Note: the PDK is modified. The flow below ran on ASAP7 with modified .lib files, in which the cells' delays, pin capacitances and power were randomly rescaled. The results are therefore not those of the original ASAP7. The other PDK files (.lef, .gds, wire RC) are unchanged.

[src/rtl/arith_compare_pkg.sv]
// Shared definitions for the arith_compare slice.
// - Opcode encodings for the 2-bit ctrl input.
// - Bit positions inside the 3-bit relation flag vector {GT,EQ,LT}.
package arith_compare_pkg;

  localparam logic [1:0] OP_ADD = 2'b00;
  localparam logic [1:0] OP_SUB = 2'b01;
  localparam logic [1:0] OP_CMP = 2'b10;
  localparam logic [1:0] OP_RSV = 2'b11;

  localparam int FLAG_GT = 2;
  localparam int FLAG_EQ = 1;
  localparam int FLAG_LT = 0;

endpackage

[src/rtl/arith_compare_magnitude_comparator.sv]
// Combinational unsigned magnitude comparator.
// Ports:
//   a, b : WIDTH-bit unsigned operands
//   gt   : a >  b
//   eq   : a == b
//   lt   : a <  b
// Exactly one of gt/eq/lt is high for any pair of known operands.
module magnitude_comparator #(
  parameter int WIDTH = 4
) (
  input  logic [WIDTH-1:0] a,
  input  logic [WIDTH-1:0] b,
  output logic             gt,
  output logic             eq,
  output logic             lt
);

  always_comb begin
    gt = (a > b);
    eq = (a == b);
    lt = (a < b);
  end

endmodule

[src/rtl/arith_compare_top.sv]
// Registered add / subtract / compare unit.
// Ports:
//   clk    : clock, all state on rising edge
//   rst    : synchronous active-high reset, clears result and flag
//   A, B   : WIDTH-bit unsigned operands
//   ctrl   : opcode (ADD, SUB, CMP, reserved)
//   result : registered WIDTH-bit result, wraps modulo 2^WIDTH
//   flag   : registered one-hot relation {A>B, A==B, A<B}
// One cycle latency, a new operation every cycle, no handshake.
module arith_compare_top
  import arith_compare_pkg::*;
#(
  parameter int WIDTH = 4
) (
  input  logic             clk,
  input  logic             rst,
  input  logic [WIDTH-1:0] A,
  input  logic [WIDTH-1:0] B,
  input  logic [1:0]       ctrl,
  output logic [WIDTH-1:0] result,
  output logic [2:0]       flag
);

  // Both helpers keep only the low WIDTH bits: the carry out of ADD and the
  // borrow out of SUB are intentionally dropped (modular arithmetic).
  function automatic logic [WIDTH-1:0] wrap_add(input logic [WIDTH-1:0] a,
                                                input logic [WIDTH-1:0] b);
    logic [WIDTH-1:0] s;
    s = a + b;
    return s;
  endfunction

  function automatic logic [WIDTH-1:0] wrap_sub(input logic [WIDTH-1:0] a,
                                                input logic [WIDTH-1:0] b);
    logic [WIDTH-1:0] d;
    d = a - b;
    return d;
  endfunction

  logic             gt_p0;
  logic             eq_p0;
  logic             lt_p0;
  logic [WIDTH-1:0] result_p0;
  logic [2:0]       flag_p0;

  magnitude_comparator #(
    .WIDTH (WIDTH)
  ) u_cmp (
    .a  (A),
    .b  (B),
    .gt (gt_p0),
    .eq (eq_p0),
    .lt (lt_p0)
  );

  // Stage p0: combinational opcode mux and flag assembly
  always_comb begin
    result_p0 = '0;
    unique case (ctrl)
      OP_ADD:  result_p0 = wrap_add(A, B);
      OP_SUB:  result_p0 = wrap_sub(A, B);
      OP_CMP:  result_p0 = '0;
      OP_RSV:  result_p0 = '0;
      default: result_p0 = '0;
    endcase

    flag_p0          = 3'b000;
    flag_p0[FLAG_GT] = gt_p0;
    flag_p0[FLAG_EQ] = eq_p0;
    flag_p0[FLAG_LT] = lt_p0;
  end

  // Stage p1: output registers; reset wins over any operation in the same cycle
  always_ff @(posedge clk) begin
    if (rst) begin
      result <= '0;
      flag   <= 3'b000;
    end else begin
      result <= result_p0;
      flag   <= flag_p0;
    end
  end

endmodule

[config.mk]
export PLATFORM = asap7
export DESIGN_NAME = arith_compare_top
export DESIGN_NICKNAME = d
export VERILOG_FILES = /design/src/rtl/arith_compare_pkg.sv /design/src/rtl/arith_compare_magnitude_comparator.sv /design/src/rtl/arith_compare_top.sv
export SDC_FILE = /design/constraint.sdc
export NUM_CORES = 1
export LEC_CHECK = 0
export BUFFER_PORTS_ARGS = -buffer_cell BUFx3_ASAP7_75t_R
export CAP_MARGIN = 20
export CORE_AREA = 0.5 0.5 4.6 4.8
export CORNER = TC
export DETAILED_ROUTE_END_ITERATION = 10
export DIE_AREA = 0 0 5.1 5.3
export HOLD_SLACK_MARGIN = 15.0
export PLACE_DENSITY = 0.75
export SLEW_MARGIN = 20
export SYNTH_ARGS = -nofsm -noshare
export SYNTH_HDL_FRONTEND = slang
export SYNTH_SLANG_ARGS = --single-unit
export TC_NLDM_LIB_FILES = /design/modified/asap7sc7p5t_AO_RVT_TT_nldm_211120.lib /design/modified/asap7sc7p5t_INVBUF_RVT_TT_nldm_220122.lib /design/modified/asap7sc7p5t_OA_RVT_TT_nldm_211120.lib /design/modified/asap7sc7p5t_SIMPLE_RVT_TT_nldm_211120.lib /design/modified/asap7sc7p5t_SEQ_RVT_TT_nldm_220123.lib
[constraint.sdc]
# times in ps, capacitances in fF
create_clock -name clk -period 630 [get_ports clk]
set_input_delay 126 -clock clk [delete_from_list [all_inputs] [get_ports clk]]
set_output_delay 126 -clock clk [all_outputs]
set_load 2 [all_outputs]
[asap7_excerpts/config.mk]
# Some lines of asap7/config.mk
# The design's config.mk overrides what is set with ?=.
export DONT_USE_CELLS          = *x1p*_ASAP7* *xp*_ASAP7*
export DONT_USE_CELLS          += SDF* ICG*
export IO_PLACER_H             ?= M4
export IO_PLACER_V             ?= M5
export PLACE_DENSITY ?= 0.60
export MIN_ROUTING_LAYER       ?= M2
export MIN_CLK_ROUTING_LAYER   ?= M4
export MAX_ROUTING_LAYER       ?= M7
[asap7_excerpts/tech.lef]
# Some lines of asap7/lef/asap7_tech_1x_201209.lef
LAYER M2
  TYPE ROUTING ;
  DIRECTION HORIZONTAL ;
  WIDTH 0.018 ;
  PITCH 0.045 0.036 ;
END M2
LAYER M3
  TYPE ROUTING ;
  DIRECTION VERTICAL ;
  PITCH 0.036 ;
  WIDTH 0.018 ;
END M3
LAYER M4
  TYPE ROUTING ;
  DIRECTION HORIZONTAL ;
  PITCH 0.048 ;
  WIDTH 0.024 ;
END M4
LAYER M5
  TYPE ROUTING ;
  DIRECTION VERTICAL ;
  PITCH 0.048 ;
  WIDTH 0.024 ;
END M5
LAYER M6
  TYPE ROUTING ;
  DIRECTION HORIZONTAL ;
  PITCH 0.064 ;
  WIDTH 0.032 ;
END M6
LAYER M7
  TYPE ROUTING ;
  DIRECTION VERTICAL ;
  PITCH 0.064 ;
  WIDTH 0.032 ;
  TYPE ROUTING ;
  DIRECTION VERTICAL ;
END M7
# Some lines of asap7/lef/asap7sc7p5t_28_R_1x_220121a.lef
SITE asap7sc7p5t
  CLASS CORE ;
  SIZE 0.054 BY 0.270 ;
END asap7sc7p5t
[asap7_excerpts/setRC.tcl]
# Some lines of asap7/setRC.tcl
# Resistance in kohm and capacitance in fF, per um of wire. Final timing uses extracted values instead.
set_layer_rc -layer M2 -resistance 4.62311E-02 -capacitance 1.84542E-01
set_layer_rc -layer M3 -resistance 3.63251E-02 -capacitance 1.53955E-01
set_layer_rc -layer M4 -resistance 2.03083E-02 -capacitance 1.89434E-01
set_layer_rc -layer M5 -resistance 1.93005E-02 -capacitance 1.71593E-01
set_layer_rc -layer M6 -resistance 1.18619E-02 -capacitance 1.76146E-01
set_layer_rc -layer M7 -resistance 1.25311E-02 -capacitance 1.47030E-01
set_wire_rc -signal -resistance 3.23151E-02 -capacitance 1.73323E-01
set_wire_rc -clock -resistance 5.13971E-02 -capacitance 1.44549E-01
[asap7_excerpts/modified/cells.lib]
/* modified .lib (not the original values) */
/* An excerpt, not the whole library; the values are the modified ones that the flow read. It holds,
   for a selection of cell families, the type with the most instances after synthesis of run 1. Some
   cells of the worst setup path after layout of run 1 are included. Delay tables are given for some
   arcs of that path, cut to the rows and columns near its slews and loads. Where several tables fit
   an arc's edges, the slowest sets its delay; tables that set no delay on this path are left out.
   The other tables are samples, cut to their first index points. All files have the units and
   conditions of the first. Other cells, attributes and tables are omitted. */
/* /design/modified/asap7sc7p5t_AO_RVT_TT_nldm_211120.lib (modified) */
library (asap7sc7p5t_AO_RVT_TT_nldm_211120) {
  delay_model : table_lookup;
  capacitive_load_unit (1,ff);
  leakage_power_unit : "1pW";
  time_unit : "1ps";
  voltage_unit : "1V";
  nom_voltage : 0.7;
  lu_table_template (delay_template_7x7_x1) {
    variable_1 : input_net_transition;
    variable_2 : total_output_net_capacitance;
  }
  cell (AO21x1_ASAP7_75t_R) {
    area : 0.08748;
    pin (Y) {
      direction : output;
      function : "(A1 * A2) + (B)";
      max_capacitance : 46.08;
      timing () {
        related_pin : "B";
        timing_sense : positive_unate;
        timing_type : combinational;
        when : "(!A1 * A2)";
        cell_rise (delay_template_7x7_x1) {
          index_1 ("5, 10, 20, 40");
          index_2 ("0.72, 1.44, 2.88");
          values ( \
            "14.3015, 17.5095, 23.5814", \
            "16.1352, 19.3495, 25.4359", \
            "19.2223, 22.4464, 28.5452", \
            "23.5348, 26.8101, 32.9744" \
          );
        }
      }
    }
    pin (A1) {
      direction : input;
      capacitance : 0.711712;
    }
    pin (A2) {
      direction : input;
      capacitance : 0.729626;
    }
    pin (B) {
      direction : input;
      capacitance : 0.730543;
    }
  }
  cell (AO22x1_ASAP7_75t_R) {
    area : 0.13122;
    leakage_power () {
      value : 77.8692;
    }
    pin (Y) {
      direction : output;
      function : "(A1 * A2) + (B1 * B2)";
      max_capacitance : 46.08;
    }
    pin (A1) {
      direction : input;
      capacitance : 0.477806;
    }
    pin (A2) {
      direction : input;
      capacitance : 0.522977;
    }
    pin (B1) {
      direction : input;
      capacitance : 0.508073;
    }
    pin (B2) {
      direction : input;
      capacitance : 0.542006;
    }
  }
}
/* /design/modified/asap7sc7p5t_INVBUF_RVT_TT_nldm_220122.lib (modified) */
library (asap7sc7p5t_INVBUF_RVT_TT_nldm_211120) {
  lu_table_template (delay_template_7x7_x1) {
    variable_1 : input_net_transition;
    variable_2 : total_output_net_capacitance;
  }
  power_lut_template (power_template_7x7_x1) {
    variable_1 : input_transition_time;
    variable_2 : total_output_net_capacitance;
  }
  cell (BUFx2_ASAP7_75t_R) {
    area : 0.0729;
    leakage_power () {
      value : 126.876;
    }
    pin (Y) {
      direction : output;
      function : "A";
      max_capacitance : 92.16;
    }
    pin (A) {
      direction : input;
      capacitance : 0.512908;
    }
  }
  cell (BUFx3_ASAP7_75t_R) {
    area : 0.08748;
    pin (Y) {
      direction : output;
      function : "A";
      max_capacitance : 92.16;
      timing () {
        related_pin : "A";
        timing_sense : positive_unate;
        timing_type : combinational;
        cell_rise (delay_template_7x7_x1) {
          index_1 ("5, 10");
          index_2 ("1.44, 2.88, 5.76, 11.52");
          values ( \
            "11.8086, 13.6621, 16.9125, 22.977", \
            "13.1732, 15.0174, 18.2658, 24.3371" \
          );
        }
      }
    }
    pin (A) {
      direction : input;
      capacitance : 0.604406;
    }
  }
  cell (INVx1_ASAP7_75t_R) {
    area : 0.04374;
    leakage_power () {
      value : 30.1837;
    }
    pin (Y) {
      direction : output;
      function : "!A";
      max_capacitance : 46.08;
      timing () {
        related_pin : "A";
        timing_sense : negative_unate;
        timing_type : combinational;
        cell_fall (delay_template_7x7_x1) {
          index_1 ("5, 10, 20");
          index_2 ("0.72, 1.44");
          values ( \
            "6.54565, 9.15188", \
            "8.40719, 11.074", \
            "11.0156, 14.578" \
          );
        }
      }
      internal_power () {
        related_pin : "A";
        rise_power (power_template_7x7_x1) {
          index_1 ("5, 10");
          index_2 ("0.72, 1.44");
          values ( \
            "0.0948293, 0.0973105", \
            "0.0906649, 0.0930056" \
          );
        }
      }
    }
    pin (A) {
      direction : input;
      capacitance : 0.756312;
    }
  }
}
/* /design/modified/asap7sc7p5t_OA_RVT_TT_nldm_211120.lib (modified) */
library (asap7sc7p5t_OA_RVT_TT_nldm_211120) {
  lu_table_template (delay_template_7x7_x1) {
    variable_1 : input_net_transition;
    variable_2 : total_output_net_capacitance;
  }
  cell (OA211x2_ASAP7_75t_R) {
    area : 0.11664;
    leakage_power () {
      value : 129.926;
    }
    pin (Y) {
      direction : output;
      function : "(A1 * B * C) + (A2 * B * C)";
      max_capacitance : 92.16;
      timing () {
        related_pin : "A1";
        timing_sense : positive_unate;
        timing_type : combinational;
        cell_rise (delay_template_7x7_x1) {
          index_1 ("5, 10, 20");
          index_2 ("1.44, 2.88");
          values ( \
            "20.3184, 23.5519", \
            "21.4066, 24.6443", \
            "23.7971, 27.023" \
          );
        }
      }
    }
    pin (A1) {
      direction : input;
      capacitance : 0.497854;
    }
    pin (A2) {
      direction : input;
      capacitance : 0.527246;
    }
    pin (B) {
      direction : input;
      capacitance : 0.401688;
    }
    pin (C) {
      direction : input;
      capacitance : 0.412543;
    }
  }
}
/* /design/modified/asap7sc7p5t_SIMPLE_RVT_TT_nldm_211120.lib (modified) */
library (asap7sc7p5t_SIMPLE_RVT_TT_nldm_211120) {
  lu_table_template (delay_template_7x7_x1) {
    variable_1 : input_net_transition;
    variable_2 : total_output_net_capacitance;
  }
  power_lut_template (power_template_7x7_x1) {
    variable_1 : input_transition_time;
    variable_2 : total_output_net_capacitance;
  }
  cell (AND2x2_ASAP7_75t_R) {
    area : 0.08748;
    leakage_power () {
      value : 88.3737;
    }
    pin (Y) {
      direction : output;
      function : "(A * B)";
      max_capacitance : 92.16;
      timing () {
        related_pin : "B";
        timing_sense : positive_unate;
        timing_type : combinational;
        cell_fall (delay_template_7x7_x1) {
          index_1 ("5, 10, 20, 40");
          index_2 ("1.44, 2.88");
          values ( \
            "19.958, 23.2072", \
            "21.7328, 25", \
            "25.5911, 28.8371", \
            "32.3742, 35.7329" \
          );
        }
      }
    }
    pin (A) {
      direction : input;
      capacitance : 0.425327;
    }
    pin (B) {
      direction : input;
      capacitance : 0.463163;
    }
  }
  cell (FAx1_ASAP7_75t_R) {
    area : 0.20412;
    leakage_power () {
      value : 114.582;
    }
    pin (CON) {
      direction : output;
      function : "(!A * !B) + (!A * !CI) + (!B * !CI)";
      max_capacitance : 46.08;
      timing () {
        related_pin : "CI";
        timing_sense : negative_unate;
        timing_type : combinational;
        when : "(!A * B)";
        cell_rise (delay_template_7x7_x1) {
          index_1 ("10, 20");
          index_2 ("1.44, 2.88, 5.76");
          values ( \
            "27.1715, 39.1735, 63.1509", \
            "30.4319, 42.4176, 66.3526" \
          );
        }
      }
    }
    pin (SN) {
      direction : output;
      function : "(A * B * !CI) + (A * !B * CI) + (!A * B * CI) + (!A * !B * !CI)";
      max_capacitance : 46.08;
    }
    pin (A) {
      direction : input;
      capacitance : 1.58946;
    }
    pin (B) {
      direction : input;
      capacitance : 1.73714;
    }
    pin (CI) {
      direction : input;
      capacitance : 1.30018;
    }
  }
  cell (NAND2x1_ASAP7_75t_R) {
    area : 0.08748;
    leakage_power () {
      value : 48.3548;
    }
    pin (Y) {
      direction : output;
      function : "(!A) + (!B)";
      max_capacitance : 46.08;
      timing () {
        related_pin : "A";
        timing_sense : negative_unate;
        timing_type : combinational;
        cell_rise (delay_template_7x7_x1) {
          index_1 ("5, 10, 20");
          index_2 ("0.72, 1.44, 2.88");
          values ( \
            "8.50922, 10.9399, 15.6807", \
            "9.91585, 12.4263, 17.1513", \
            "12.9156, 15.3787, 20.1622" \
          );
        }
      }
    }
    pin (A) {
      direction : input;
      capacitance : 1.00008;
    }
    pin (B) {
      direction : input;
      capacitance : 1.00023;
    }
  }
  cell (NOR2x1_ASAP7_75t_R) {
    area : 0.08748;
    leakage_power () {
      value : 40.2108;
    }
    pin (Y) {
      direction : output;
      function : "(!A * !B)";
      max_capacitance : 46.08;
      timing () {
        related_pin : "A";
        timing_sense : negative_unate;
        timing_type : combinational;
        cell_rise (delay_template_7x7_x1) {
          index_1 ("5, 10");
          index_2 ("0.72, 1.44");
          values ( \
            "9.68598, 12.614", \
            "11.2552, 14.2064" \
          );
        }
      }
    }
    pin (A) {
      direction : input;
      capacitance : 0.961306;
    }
    pin (B) {
      direction : input;
      capacitance : 0.976493;
    }
  }
  cell (OR4x1_ASAP7_75t_R) {
    area : 0.10206;
    leakage_power () {
      value : 63.0671;
    }
    pin (Y) {
      direction : output;
      function : "(A) + (B) + (C) + (D)";
      max_capacitance : 46.08;
      timing () {
        related_pin : "A";
        timing_sense : positive_unate;
        timing_type : combinational;
        cell_rise (delay_template_7x7_x1) {
          index_1 ("5, 10, 20");
          index_2 ("0.72, 1.44, 2.88");
          values ( \
            "15.386, 18.8809, 25.5191", \
            "17.3182, 20.7966, 27.4409", \
            "20.6412, 24.1216, 30.7746" \
          );
        }
      }
    }
    pin (A) {
      direction : input;
      capacitance : 0.542519;
    }
    pin (B) {
      direction : input;
      capacitance : 0.502188;
    }
    pin (C) {
      direction : input;
      capacitance : 0.498477;
    }
    pin (D) {
      direction : input;
      capacitance : 0.516181;
    }
  }
  cell (XNOR2x2_ASAP7_75t_R) {
    area : 0.16038;
    pin (Y) {
      direction : output;
      function : "(A * B) + (!A * !B)";
      max_capacitance : 92.16;
      timing () {
        related_pin : "B";
        timing_sense : negative_unate;
        timing_type : combinational;
        when : "!A";
        cell_fall (delay_template_7x7_x1) {
          index_1 ("10, 20, 40");
          index_2 ("1.44, 2.88");
          values ( \
            "43.8041, 48.2573", \
            "47.033, 51.5161", \
            "51.859, 56.3362" \
          );
        }
      }
    }
    pin (A) {
      direction : input;
      capacitance : 1.0991;
    }
    pin (B) {
      direction : input;
      capacitance : 1.06259;
    }
  }
  cell (XOR2x2_ASAP7_75t_R) {
    area : 0.16038;
    leakage_power () {
      value : 136.398;
    }
    pin (Y) {
      direction : output;
      function : "(A * !B) + (!A * B)";
      max_capacitance : 92.16;
      internal_power () {
        related_pin : "B";
        when : "!A";
        rise_power (power_template_7x7_x1) {
          index_1 ("5, 10, 20");
          index_2 ("1.44, 2.88, 5.76");
          values ( \
            "0.120816, 0.124594, 0.129424", \
            "0.119106, 0.123093, 0.12799", \
            "0.117405, 0.120956, 0.123799" \
          );
        }
      }
    }
    pin (A) {
      direction : input;
      capacitance : 1.04055;
    }
    pin (B) {
      direction : input;
      capacitance : 1.0984;
    }
  }
}
/* /design/modified/asap7sc7p5t_SEQ_RVT_TT_nldm_220123.lib (modified) */
library (asap7sc7p5t_SEQ_RVT_TT_nldm_220123) {
  lu_table_template (delay_template_7x7) {
    variable_1 : input_net_transition;
    variable_2 : total_output_net_capacitance;
  }
  power_lut_template (passive_power_template_7x1) {
    variable_1 : input_transition_time;
  }
  cell (DFFHQNx1_ASAP7_75t_R) {
    area : 0.2916;
    leakage_power () {
      value : 192.979;
    }
    pin (QN) {
      direction : output;
      function : "IQN";
      max_capacitance : 46.08;
      timing () {
        related_pin : "CLK";
        timing_sense : non_unate;
        timing_type : rising_edge;
        cell_rise (delay_template_7x7) {
          index_1 ("5, 10, 20");
          index_2 ("0.72, 1.44");
          values ( \
            "33.7576, 37.2661", \
            "35.0001, 38.5126", \
            "37.3461, 40.8596" \
          );
        }
      }
    }
    pin (CLK) {
      direction : input;
      capacitance : 0.545946;
      internal_power () {
        when : "(!D * !QN)";
        fall_power (passive_power_template_7x1) {
          index_1 ("5, 10");
          values ( \
            "0.504977, 0.501956" \
          );
        }
      }
    }
    pin (D) {
      direction : input;
      capacitance : 0.642645;
    }
    ff (IQN,IQNN) {
      clocked_on : "CLK";
      next_state : "!D";
    }
  }
}
(results with the modified .lib)
# Word level (Yosys, flattened, before mapping)
# Cells that the tools add are included.
# totals
word_cells,13
latchBits,0
mem_bits_ro,0
output_inout_bits,7
memories,0
ram_bits,0
ff_bits,7
in_bits,12
# classes
n_mux,1
mul,0
n_reduce_logical,2
n_lt_le_gt_ge,2
eq_ne,4
shifts,0
add_sub_neg,2
n_bitwise,0
n_div,0
# ops
op,count
$pmux W4 S3,1
$add A4 B4 Y4,1
$eq A2 B2 Y1 const B,2
$eq A4 B4 Y1,1
$gt A4 B4 Y1,1
$lt A4 B4 Y1,1
$sub A4 B4 Y4,1
$eq A2 B1 Y1 const B,1
$logic_not A2 Y1,1
$reduce_or A2 Y1,1

# Depth between registers and ports, before layout
# Gate-level depths: netlist of run 1.
# depth
word_depth,3
mapped_depth,7
mapped_depth_nobuf,7

# Modules after synthesis
# From an unflattened synthesis of run 1, not the netlist that was laid out.
# hier_totals
cells_unflattened,58
hier_area_um2,7.100
# modules_own_cells
module,instances,area_each_um2,seq_area_each_um2,cells_per_inst
arith_compare_top,1,5.176,2.041,40
magnitude_comparator,1,1.925,0.000,18

# Worst setup path before layout of run 1
# Ideal clock, no wire load.
# synth_path
kind,input port to flip-flop
from,input port A[0]
to,register result[2]
required_ps,616.2
arrival_time_ps,281.5
path_slack_ps,334.6
cell_stages,7
path_buffers,0
setup_time_ps,13.8
path_cell_list,INVx1 AND2x2 FAx1 AND2x2 AO21x1 XNOR2x2 AND2x2
# synth_between
elab_chain_cells,2
elab_cells_between_ends,3
classes_between,2 x add/sub; 1 x mux
# synth_rtl
element,line,text
"start, declared",arith_compare_top.sv:17,"input logic [WIDTH-1:0] A,"
$add A4 B4 Y4 / $sub A4 B4 Y4 (equally long branches),"arith_compare_top.sv:29, arith_compare_top.sv:36",
$pmux W4 S3 (*),arith_compare_top.sv:59,unique case (ctrl)
"end signal, assigned",arith_compare_top.sv:79,result <= result_p0;
"end, declared",arith_compare_top.sv:20,"output logic [WIDTH-1:0] result,"
# Every way passes the cells marked *; elsewhere a longest branch is shown, timed or not.
# A chain may end at the register's enable or synchronous reset.

# Final worst setup path of run 1
# Same ends and word-level chain as after synthesis.

# The excerpt's cells in the synthesized netlist of run 1
# synth_cells_by_type
lib_cell,count,area_um2
INVx1,13,0.569
DFFHQNx1,7,2.041
AND2x2,5,0.437
NOR2x1,5,0.437
XOR2x2,4,0.642
NAND2x1,3,0.262
FAx1,2,0.408
XNOR2x2,2,0.321
AO22x1,2,0.262
OR4x1,2,0.204
OA211x2,1,0.117
AO21x1,1,0.087
BUFx2,1,0.073
other types (10),13,1.473
total,61,7.334

# Cell delays on the worst setup path of the routed design of run 1
# Loads are pin plus wire capacitance. Wire resistance can move a delay away from a plain table lookup.
# layout_launch
kind,input port to flip-flop
port_arrival_ps,126.0
# layout_arcs
lib_cell,arc,edges,input_wire_delay_ps,input_slew_ps,load_fF,arc_delay_ps
BUFx3,A to Y,rise to rise,0.0,0.1,3.06,12.4
INVx1,A to Y,rise to fall,0.2,10.4,1.04,9.7
AND2x2,B to Y,fall to fall,0.0,10.7,1.33,21.7
FAx1,CI to CON,fall to rise,0.1,10.1,1.57,28.2
AND2x2,B to Y,rise to rise,0.1,48.6,0.77,30.4
AO21x1,B to Y,rise to rise,0.1,10.5,1.18,18.3
XNOR2x2,B to Y,rise to fall,0.1,16.1,0.47,42.8
AND2x2,B to Y,fall to fall,0.0,10.6,0.67,20.2
# layout_capture
arrival_time_ps,310.4
required_ps,653.9
path_slack_ps,343.5

(results with the modified .lib)
==> out/metrics.cfg, run 1 <==
[status]
status=finished clean

[route]
drc=0
drt-total-wl_um=95
vias=505
avgViaCountPerCell=4.51
drtAntennaViolNets=0
drt_pre_antenna_iters=2
drt_iter0_drc=7
wl_per_cell_um=0.848

[worst_setup_path]
cp_slowest_cell=XNOR2x2
endpoint_kind=flip-flop
slowest_delay_ps=43
cp.arrival_ps=310
path_cells=BUFx3 -> INVx1 -> AND2x2 -> FAx1 -> AND2x2 -> AO21x1 -> XNOR2x2 -> AND2x2
path_common_cell=AND2x2
critPathLaunchType=primary input
criticalPathCategory=in2reg
required_ps=654
crit_fanout=4

[final_layout]
area_growth_pct=36.8
regArea_um2=2.04
antenna_cells=0
drive_gt1_share_pct=50.0
final_cell_mix=BUFx3, INVx1, DFFHQNx1
layout.nets=97
layout_commonest_cell=BUFx3
num-fill-cells=101
multi_input_area_um2=4.58

[grt]
use_m3_pct=10.0
grt_max_degree=8
grt_pass1_wl_um=164
grtUsagem4_pct=1.24
use_m2_pct=10.5
first_global_vias=492
gr-max-usage-layer=M2
grt_usage_pct=4.97
gr-total-overflow=0

[timing]
min_period_ps=286
tightest_slew_ps=48.6
timing.setup.tns_ps=0
report.final.slew_viol_count=0
setup-violations-final=0
relSlewSlack_pct=84.8
rsz0062_at_grt=false
fmax_mhz=3490
whs_ps=112
finalHoldViolations=0
min_period_over_period_pct=45.5

[logic_synthesis]
avgSynthCellArea_um2=0.120
syn_area_um2=7.33
synthCells=61
ys_types=23
ys_ff_latch=7
yosys_warnings=1
synth_nets=75
yosysSeqAreaShare_pct=27.8

[clock_network]
cts_root_buf=BUFx2
cts_setup_buffers=0
cts_tree=done
cts_resized=0
clkSinkCount=7
ctsHoldBuffers=0
path_clk_slew_ps=12
cts_buffers=3
clk_path_buf_depth=2
ctsHtreeMaxLevel=1

[placed_design]
post-dp-hpwl_um=86.4
finalWeightedCongestion=0.481
portBuffers=18

[power_and_ir_drop]
p_per_area_nw_per_um2=3280
swShare_pct=33.7
switchingPower_uw=11.1
p_clk_share_pct=28.0
total_power_uw=32.9
p_seq_share_pct=39.5
p_int_uw=21.8
ir_drop_mv=0.846
p_comb_share_pct=32.4
p_leak_nw=6.04

[die]
die_h_um=5.30
io_pins=19
rows=15
core_area_um2=16.4
start_util_pct=44.7
die_area_um2=27.0
die_x_um=5.10

[flow_run]
maxCapViolCount=0

[min_path]
hp-class=in2reg

[cells by family after synthesis]
| group | count (synthesis) | share of synthesized area [%] |
|---|---|---|
| simple gates | 21 | 26.0 |
| buf+inv | 15 | 9.74 |
| fa+ha+maj | 4 | 9.15 |
| flops | 7 | 27.8 |
| xor+xnor | 6 | 13.1 |
| compound gates | 8 | 14.1 |
[registers in the layout, summed over array words and instances, names as in the netlist]
| register | count |
|---|---|
| result | 4 |
| flag | 3 |
[worst max-delay path, delay by kind of cell]
| kind | cells | cell delay (ps) |
|---|---|---|
| AOI/OAI and AO/OA | 1 | 18 |
| adders and majority gates | 1 | 28 |
| and+or+nand+nor | 3 | 72 |
| xor gates and xnor gates | 1 | 43 |
| buffers and inverters | 2 | 22 |
[synth_stat cells, drive strengths merged]
| cell | number | area [µm²] |
|---|---|---|
| OR4 | 2 | 0.204 |
| OA211 | 1 | 0.117 |
| AND2 | 5 | 0.437 |
| OA21 | 1 | 0.102 |
| AND4 | 1 | 0.102 |
| XNOR2 | 2 | 0.321 |
| BUF | 1 | 0.0729 |
| NAND2 | 3 | 0.262 |
| AND5 | 1 | 0.117 |
| MAJ | 2 | 0.262 |
| AOI22 | 1 | 0.146 |
| AOI211 | 1 | 0.175 |
| DFFHQN | 7 | 2.04 |
| AND3 | 2 | 0.175 |
| AO21 | 1 | 0.0875 |
| FA | 2 | 0.408 |
| OR2 | 2 | 0.175 |
| AO22 | 3 | 0.408 |
| XOR2 | 4 | 0.642 |
| INV | 14 | 0.642 |
| NOR2 | 5 | 0.437 |
[per-layer routing]
metal	vias to the layer above	routed length, µm
M1	232	-
M2	246	34
M3	21	49
M4	6	8
M5	0	2
M6	0	0
M7	-	0
[through the flow]
stage          cell area, µm²  setup slack (ps)  util [%]  cells
2_1_floorplan            7.33               335         -     61
3_3_place_gp             9.71               315      59.2    108
3_5_place_dp             9.71               312      59.2    108
4_1_cts                  10.0               344      61.2    112
5_1_grt                  10.0               339      61.2    112
6_report                 10.0               344      61.2    112
[worst paths after layout]
path	endpoint	start	cells after the start
worst max-delay path	result[2]	A[0]	8
worst min-delay path	flag[0]	rst	2
[layout make-up]
| type | count | area share, % |
|---|---|---|
| Clock buffer | 4 | 3.20 |
| Inverter | 14 | 6.40 |
| Multi-Input combinational cell | 39 | 45.6 |
| Sequential cell | 7 | 20.3 |
| Tap cell | 30 | 8.72 |
| Timing Repair Buffer | 18 | 15.7 |
[power groups by stage]
stage	registers, mW	logic [mW]	clock network, mW
2_1_floorplan	0.0133	0.00724	0
3_3_place_gp	0.0133	0.0107	0
3_5_place_dp	0.0133	0.0107	0
4_1_cts	0.0130	0.0108	0.00939
5_1_grt	0.0130	0.0113	0.00973
6_report	0.0130	0.0107	0.00922
Note: power is estimated with default switching activity, not from simulation.
==> run 2: changes to the inputs <==
--- a/config.mk
+++ b/config.mk
@@ -5,14 +5,15 @@
 export SDC_FILE = /design/constraint.sdc
 export NUM_CORES = 1
 export LEC_CHECK = 0
+export ABC_AREA = 1
 export BUFFER_PORTS_ARGS = -buffer_cell BUFx3_ASAP7_75t_R
 export CAP_MARGIN = 20
-export CORE_AREA = 0.5 0.5 4.6 4.8
+export CORE_MARGIN = 0.5
+export CORE_UTILIZATION = 51
 export CORNER = TC
 export DETAILED_ROUTE_END_ITERATION = 10
-export DIE_AREA = 0 0 5.1 5.3
 export HOLD_SLACK_MARGIN = 15.0
-export PLACE_DENSITY = 0.75
+export PLACE_DENSITY = 0.82
 export SLEW_MARGIN = 20
 export SYNTH_ARGS = -nofsm -noshare
 export SYNTH_HDL_FRONTEND = slang
==> constraint.sdc (replaced) <==
# times in ps, capacitances in fF
create_clock -name clk -period 280 [get_ports clk]
set_input_delay 56 -clock clk [delete_from_list [all_inputs] [get_ports clk]]
set_output_delay 56 -clock clk [all_outputs]
set_load 2 [all_outputs]
(results with the modified .lib)
==> out/metrics.cfg, run 2 <==
[clock_network]
ctsHtreeMaxLevel=1  ; unchanged
path_clk_slew_ps=11  ; was 12 ps
cts_resized=0  ; unchanged
cts_buffers=3  ; unchanged
ctsHoldBuffers=0  ; unchanged
cts_tree=done  ; unchanged
clkSinkCount=7  ; unchanged
cts_root_buf=BUFx2  ; unchanged
cts_setup_buffers=0  ; unchanged
clk_path_buf_depth=2  ; unchanged

[timing]
relSlewSlack_pct=83.3  ; was 84.8%
timing.setup.tns_ps=0  ; unchanged
min_period_ps=195
whs_ps=42.1  ; was 112 ps
finalHoldViolations=0  ; unchanged
setup-violations-final=0  ; unchanged
min_period_over_period_pct=69.7
fmax_mhz=5130
tightest_slew_ps=53.4  ; was 48.6 ps
rsz0062_at_grt=false  ; unchanged
report.final.slew_viol_count=0  ; unchanged

[die]
core_area_um2=16.4  ; unchanged
rows=15  ; unchanged
start_util_pct=52.4  ; was 44.7%
die_h_um=5.10  ; was 5.30 µm
die_area_um2=26.0  ; was 27.0 µm²
io_pins=19  ; unchanged
die_x_um=5.10  ; about the same

[worst_setup_path]
worst-path-stages=7  ; was 8
cp.arrival_ps=215  ; was 310 ps
path_cells=BUFx3 -> NAND2x1 -> INVx1 -> FAx1 -> INVx1 -> AO22x1 -> AND2x2  ; was BUFx3 -> INVx1 -> AND2x2 -> FAx1 -> AND2x2 -> AO21x1 -> XNOR2x2 -> AND2x2
slowest_delay_ps=57  ; was 43 ps
cp_num_buf_inv=3  ; was 2
cpLargestDelayFamily=adder cells  ; was simple AND/OR/NAND/NOR gates
path_common_cell=INVx1  ; was AND2x2
cp_slowest_cell=FAx1  ; was XNOR2x2
criticalPathCategory=in2reg  ; unchanged
critPathLaunchType=primary input  ; unchanged
required_ps=300  ; was 654 ps
crit_fanout=3  ; was 4
endpoint_kind=flip-flop  ; unchanged

[route]
drc=0  ; unchanged
wl_per_cell_um=0.902  ; was 0.848 µm
drt_iter0_drc=7  ; unchanged
avgViaCountPerCell=4.48  ; was 4.51
drt-total-wl_um=119  ; was 95 µm
drtAntennaViolNets=0  ; unchanged
drt_pre_antenna_iters=2  ; unchanged
vias=592  ; was 505

[logic_synthesis]
yosysMostFrequentCell=INVx1  ; unchanged
synth_top_cell_area_share_pct=23.8  ; was 27.8%
synthCells=81  ; was 61
synthAdderAreaFrac_pct=6.28  ; was 9.15%
synth-simple-area-share_pct=38.4  ; was 26.0%
synth_nets=95  ; was 75
synth_comb_area_leader=simple AND/OR/NAND/NOR gates  ; unchanged
yosysSeqAreaShare_pct=23.8  ; was 27.8%
avgSynthCellArea_um2=0.106  ; was 0.120 µm²
synth_flop_cell=DFFHQNx1  ; unchanged
async_flop_share_pct=0  ; unchanged
synth-xor-area-share_pct=3.90  ; was 13.1%
synth_top_area_cell=DFFHQNx1  ; unchanged
yosys_warnings=1  ; unchanged
synth_compound_area_share_pct=13.1  ; was 14.1%
synth_commonest_cells=INVx1, NAND2x1, NOR2x1  ; was INVx1, DFFHQNx1, AND2x2, NOR2x1, XOR2x2
syn_area_um2=8.59  ; was 7.33 µm²
ys_ff_latch=7  ; unchanged
synthTopCellsByArea=DFFHQNx1, NAND2x1, INVx1, NOR2x1, OAI21x1  ; was DFFHQNx1, XOR2x2, INVx1, AND2x2, NOR2x1
ys_types=23  ; unchanged

[grt]
grt_max_degree=6  ; was 8
first_global_vias=644  ; was 492
gr-total-overflow=0  ; unchanged
grt_pass1_wl_um=218  ; was 164 µm
grt_usage_pct=7.54  ; was 4.97%

[power_and_ir_drop]
ir_drop_mv=1.86  ; was 0.846 mV
p_int_uw=47.6  ; was 21.8 µW
swShare_pct=38.3  ; was 33.7%
p_leak_nw=6.49  ; was 6.04 nW
p_comb_share_pct=35.7  ; was 32.4%
switchingPower_uw=29.5  ; was 11.1 µW
p_seq_share_pct=37.0  ; was 39.5%
p_per_area_nw_per_um2=6880  ; was 3280 nW/µm²
p_clk_share_pct=27.3  ; was 28.0%

[final_layout]
layout.nets=117  ; was 97
layout_commonest_cell=INVx1  ; was BUFx3
fin_util_pct=68.4  ; was 61.2%
antenna_cells=0  ; unchanged
num-fill-cells=98  ; was 101
area_growth_pct=30.6  ; was 36.8%
top_regs=result (4), flag (3)  ; unchanged
top_register=result  ; unchanged
final_area_um2=11.2  ; was 10.0 µm²
largest_reg_flops=4  ; unchanged
final_cell_mix=INVx1, BUFx3, NAND2x1  ; was BUFx3, INVx1, DFFHQNx1
drive_gt1_share_pct=38.2  ; was 50.0%

[placed_design]
finalWeightedCongestion=0.489  ; was 0.481
placed_area_um2=10.9  ; was 9.71 µm²
post-dp-hpwl_um=112  ; was 86.4 µm
portBuffers=18  ; unchanged

[status]
status=finished clean  ; unchanged

[min_path]
hold_depth=2  ; unchanged
hp-class=in2reg  ; unchanged

[flow_run]
maxCapViolCount=0  ; unchanged

## run 2: cell count changes after synthesis, moves of 4 or more
cell	delta
INVx2	+4
NAND2x1	+11
OAI21x1	+5
INVx1	+7
## run 2: cells by family after synthesis
logic type                 after synthesis
and+or+nand+nor                         34
buffers and inverters                   25
AOI/OAI and AO/OA                       10
DFF                                      7
adders and majority gates                3
xor gates and xnor gates                 2
## run 2: per-stage QoR
stage               setup WS (ps)  power (mW)  instances
floorplan                    76.6      0.0497         81
global placement             56.3      0.0564        128
detailed placement           52.4      0.0569        128
CTS                          85.2      0.0774        132
global route                 79.5      0.0803        132
finish                       84.9      0.0772        132
## run 2: worst paths after layout
path | from | end | slack [ps]
worst min-delay path | rst | flag[1] | 42
worst max-delay path | B[0] | result[1] | 85
## run 2: area by class of cell
cell class / instances / area [µm²] / area share, %
clock buffers: 4 / 0.321 / 2.86
inverters: 24 / 1.11 / 9.88
multi-input cells: 49 / 5.29 / 47.2
flip-flops and latches: 7 / 2.04 / 18.2
well taps: 30 / 0.875 / 7.80
repair buffers: 18 / 1.57 / 14.0
## run 2: metal layers
layer | GRT usage (%) | up-vias | routed length (µm)
M1 | - | 269 | -
M2 | 13.1 | 281 | 35
M3 | 17.1 | 34 | 65
M4 | 2.75 | 8 | 14
M5 | 3.42 | 0 | 4
M6 | 0 | 0 | 0
M7 | 0 | - | 0
## run 2: power by group through the flow
stage,Clock [mW],Combinational (mW),Sequential [mW]
2_1_floorplan,0,0.0205,0.0292
3_3_place_gp,0,0.0272,0.0292
3_5_place_dp,0,0.0277,0.0292
5_1_grt,0.0225,0.0292,0.0286
4_1_cts,0.0211,0.0278,0.0286
6_report,0.0210,0.0276,0.0286
==> run 3: changes to the inputs <==
--- a/config.mk
+++ b/config.mk
@@ -9,11 +9,11 @@
 export BUFFER_PORTS_ARGS = -buffer_cell BUFx3_ASAP7_75t_R
 export CAP_MARGIN = 20
 export CORE_MARGIN = 0.5
-export CORE_UTILIZATION = 51
+export CORE_UTILIZATION = 46
 export CORNER = TC
 export DETAILED_ROUTE_END_ITERATION = 10
 export HOLD_SLACK_MARGIN = 15.0
-export PLACE_DENSITY = 0.82
+export PLACE_DENSITY = 0.78
 export SLEW_MARGIN = 20
 export SYNTH_ARGS = -nofsm -noshare
 export SYNTH_HDL_FRONTEND = slang
==> constraint.sdc (replaced) <==
# times in ps, capacitances in fF
create_clock -name clk -period 160 [get_ports clk]
set_input_delay 32 -clock clk [delete_from_list [all_inputs] [get_ports clk]]
set_output_delay 32 -clock clk [all_outputs]
set_load 2 [all_outputs]
(results with the modified .lib)
==> out/metrics.cfg, run 3 (synthesized netlist as in run 2, its figures left out) <==
[die]
die_area_um2=28.3  ; was 26.0 µm²
rows=15  ; unchanged
core_area_um2=17.3  ; was 16.4 µm²
io_pins=19  ; unchanged
start_util_pct=49.7  ; was 52.4%
die_x_um=5.32  ; was 5.10 µm
die_h_um=5.32  ; was 5.10 µm

[worst_setup_path]
critPathLaunchType=primary input  ; unchanged
crit_fanout=3  ; unchanged
required_ps=178  ; was 300 ps
criticalPathCategory=in2reg  ; unchanged
slowest_delay_ps=55  ; was 57 ps
path_cells=BUFx12f -> NAND2x2 -> INVx2 -> FAx1 -> INVx1 -> AO22x1 -> AND2x2  ; was BUFx3 -> NAND2x1 -> INVx1 -> FAx1 -> INVx1 -> AO22x1 -> AND2x2
cp.arrival_ps=180  ; was 215 ps
endpoint_kind=flip-flop  ; unchanged
cp_slowest_cell=FAx1  ; unchanged

[final_layout]
layout_commonest_cell=BUFx3  ; was INVx1
final_area_um2=13.3  ; was 11.2 µm²
area_growth_pct=55.2  ; was 30.6%
antenna_cells=0  ; unchanged
fin_cells=150  ; was 132
drive_gt1_share_pct=52.5  ; was 38.2%
largest_reg_flops=4  ; unchanged
num-fill-cells=101  ; was 98
final_cell_mix=BUFx3, INVx1, NAND2x1  ; was INVx1, BUFx3, NAND2x1
layout.nets=135  ; was 117
top_regs=result (4), flag (3)  ; unchanged
fin_util_pct=77.1  ; was 68.4%
top_register=result  ; unchanged

[placed_design]
post-dp-hpwl_um=119  ; was 112 µm
dp_worst_setup_slack_ps=-45.0  ; was 52.4 ps
dp.cells=144  ; was 128
portBuffers=18  ; unchanged
placed_area_um2=12.8  ; was 10.9 µm²
finalWeightedCongestion=0.484  ; was 0.489

[route]
m3_wirelength_um=68  ; was 65 µm
wl_m2_um=40  ; was 35 µm
drt_iter0_drc=10  ; was 7
avgViaCountPerCell=4.61  ; was 4.48
drc=0  ; unchanged
wl_per_cell_um=0.840  ; was 0.902 µm
m4_length_um=12  ; was 14 µm
drt-total-wl_um=126  ; was 119 µm
drt_pre_antenna_iters=2  ; unchanged
vias=692  ; was 592
drtAntennaViolNets=0  ; unchanged

[grt]
grt_usage_pct=6.78  ; was 7.54%
grt_pass1_wl_um=239  ; was 218 µm
first_global_vias=680  ; was 644
grt_max_degree=6  ; unchanged
gr-total-overflow=0  ; unchanged

[power_and_ir_drop]
p_int_uw=90.1  ; was 47.6 µW
switchingPower_uw=54.2  ; was 29.5 µW
ir_drop_mv=3.74  ; was 1.86 mV
p_per_area_nw_per_um2=10800  ; was 6880 nW/µm²
p_comb_share_pct=40.8  ; was 35.7%
p_seq_share_pct=34.7  ; was 37.0%
swShare_pct=37.5  ; was 38.3%
total_power_uw=144  ; was 77.2 µW
p_clk_share_pct=24.6  ; was 27.3%
p_leak_nw=8.96  ; was 6.49 nW

[status]
violations=setup timing
status=finished with violations  ; was finished clean

[timing]
whs_ps=18.4  ; was 42.1 ps
min_period_ps=162
relSlewSlack_pct=81.8  ; was 83.3%
tightest_slew_ps=58.4  ; was 53.4 ps
setup-violations-final=1  ; was 0
worst_slack_ps=-1.75  ; was 84.9 ps
timing.setup.tns_ps=-1.75  ; was 0 ps
report.final.slew_viol_count=0  ; unchanged
min_period_over_period_pct=101
fmax_mhz=6180
finalHoldViolations=0  ; unchanged
rsz0062_at_grt=true  ; was false

[clock_network]
cts_buffers=3  ; unchanged
ctsHtreeMaxLevel=1  ; unchanged
cts_tree=done  ; unchanged
path_clk_slew_ps=12  ; was 11 ps
cts_root_buf=BUFx2  ; unchanged
clk_path_buf_depth=2  ; unchanged
ctsHoldBuffers=0  ; unchanged
clkSinkCount=7  ; unchanged

[min_path]
hp-class=in2reg  ; unchanged
hold_depth=2  ; unchanged

[flow_run]
maxCapViolCount=0  ; unchanged

-- run 3: metal layers --
layer | global-route usage (%) | up-vias | share of wire [%]
M1 | - | 306 | -
M2 | 12.8 | 348 | 32
M3 | 14.6 | 28 | 54
M4 | 2.75 | 10 | 9.5
M5 | 2.84 | 0 | 3.2
M6 | 0 | 0 | 0
M7 | 0 | - | 0
-- run 3: worst paths after layout --
check / start / slack [ps] / endpoint
hold / removal: rst / 18 / flag[0]
setup / recovery: A[0] / -2 / result[1]
-- run 3: power groups by stage --
stage / sequential (mW) / combinational [mW] / clock, mW
finish: 0.0500 / 0.0588 / 0.0354
CTS: 0.0500 / 0.0589 / 0.0361
detailed placement: 0.0511 / 0.0575 / 0
floorplan: 0.0510 / 0.0371 / 0
global placement: 0.0511 / 0.0565 / 0
global route: 0.0500 / 0.0621 / 0.0385
-- run 3: cell type report --
| cell class | count | area, µm² | share of cell area, % |
|---|---|---|---|
| Inverter | 24 | 1.24 | 9.30 |
| Clock buffer | 4 | 0.321 | 2.41 |
| Multi-Input combinational cell | 49 | 5.47 | 41.0 |
| Tap cell | 30 | 0.875 | 6.56 |
| Sequential cell | 7 | 2.04 | 15.3 |
| Timing Repair Buffer | 36 | 3.38 | 25.4 |
-- run 3: timing repair --
item | CTS | global route
setup buffers | 1 | 1
setup endpoints to repair | 3 | 3
resized for setup | 5 | 1
pin swaps | 5 | 4
-- run 3: worst max-delay path: cells and delay by family --
kind,cells,cell delay [ps]
AND/OR/NAND/NOR,2,31
AO/OA/AOI/OAI,1,24
adder cells (fa/ha/maj),1,55
buffers and inverters,3,37
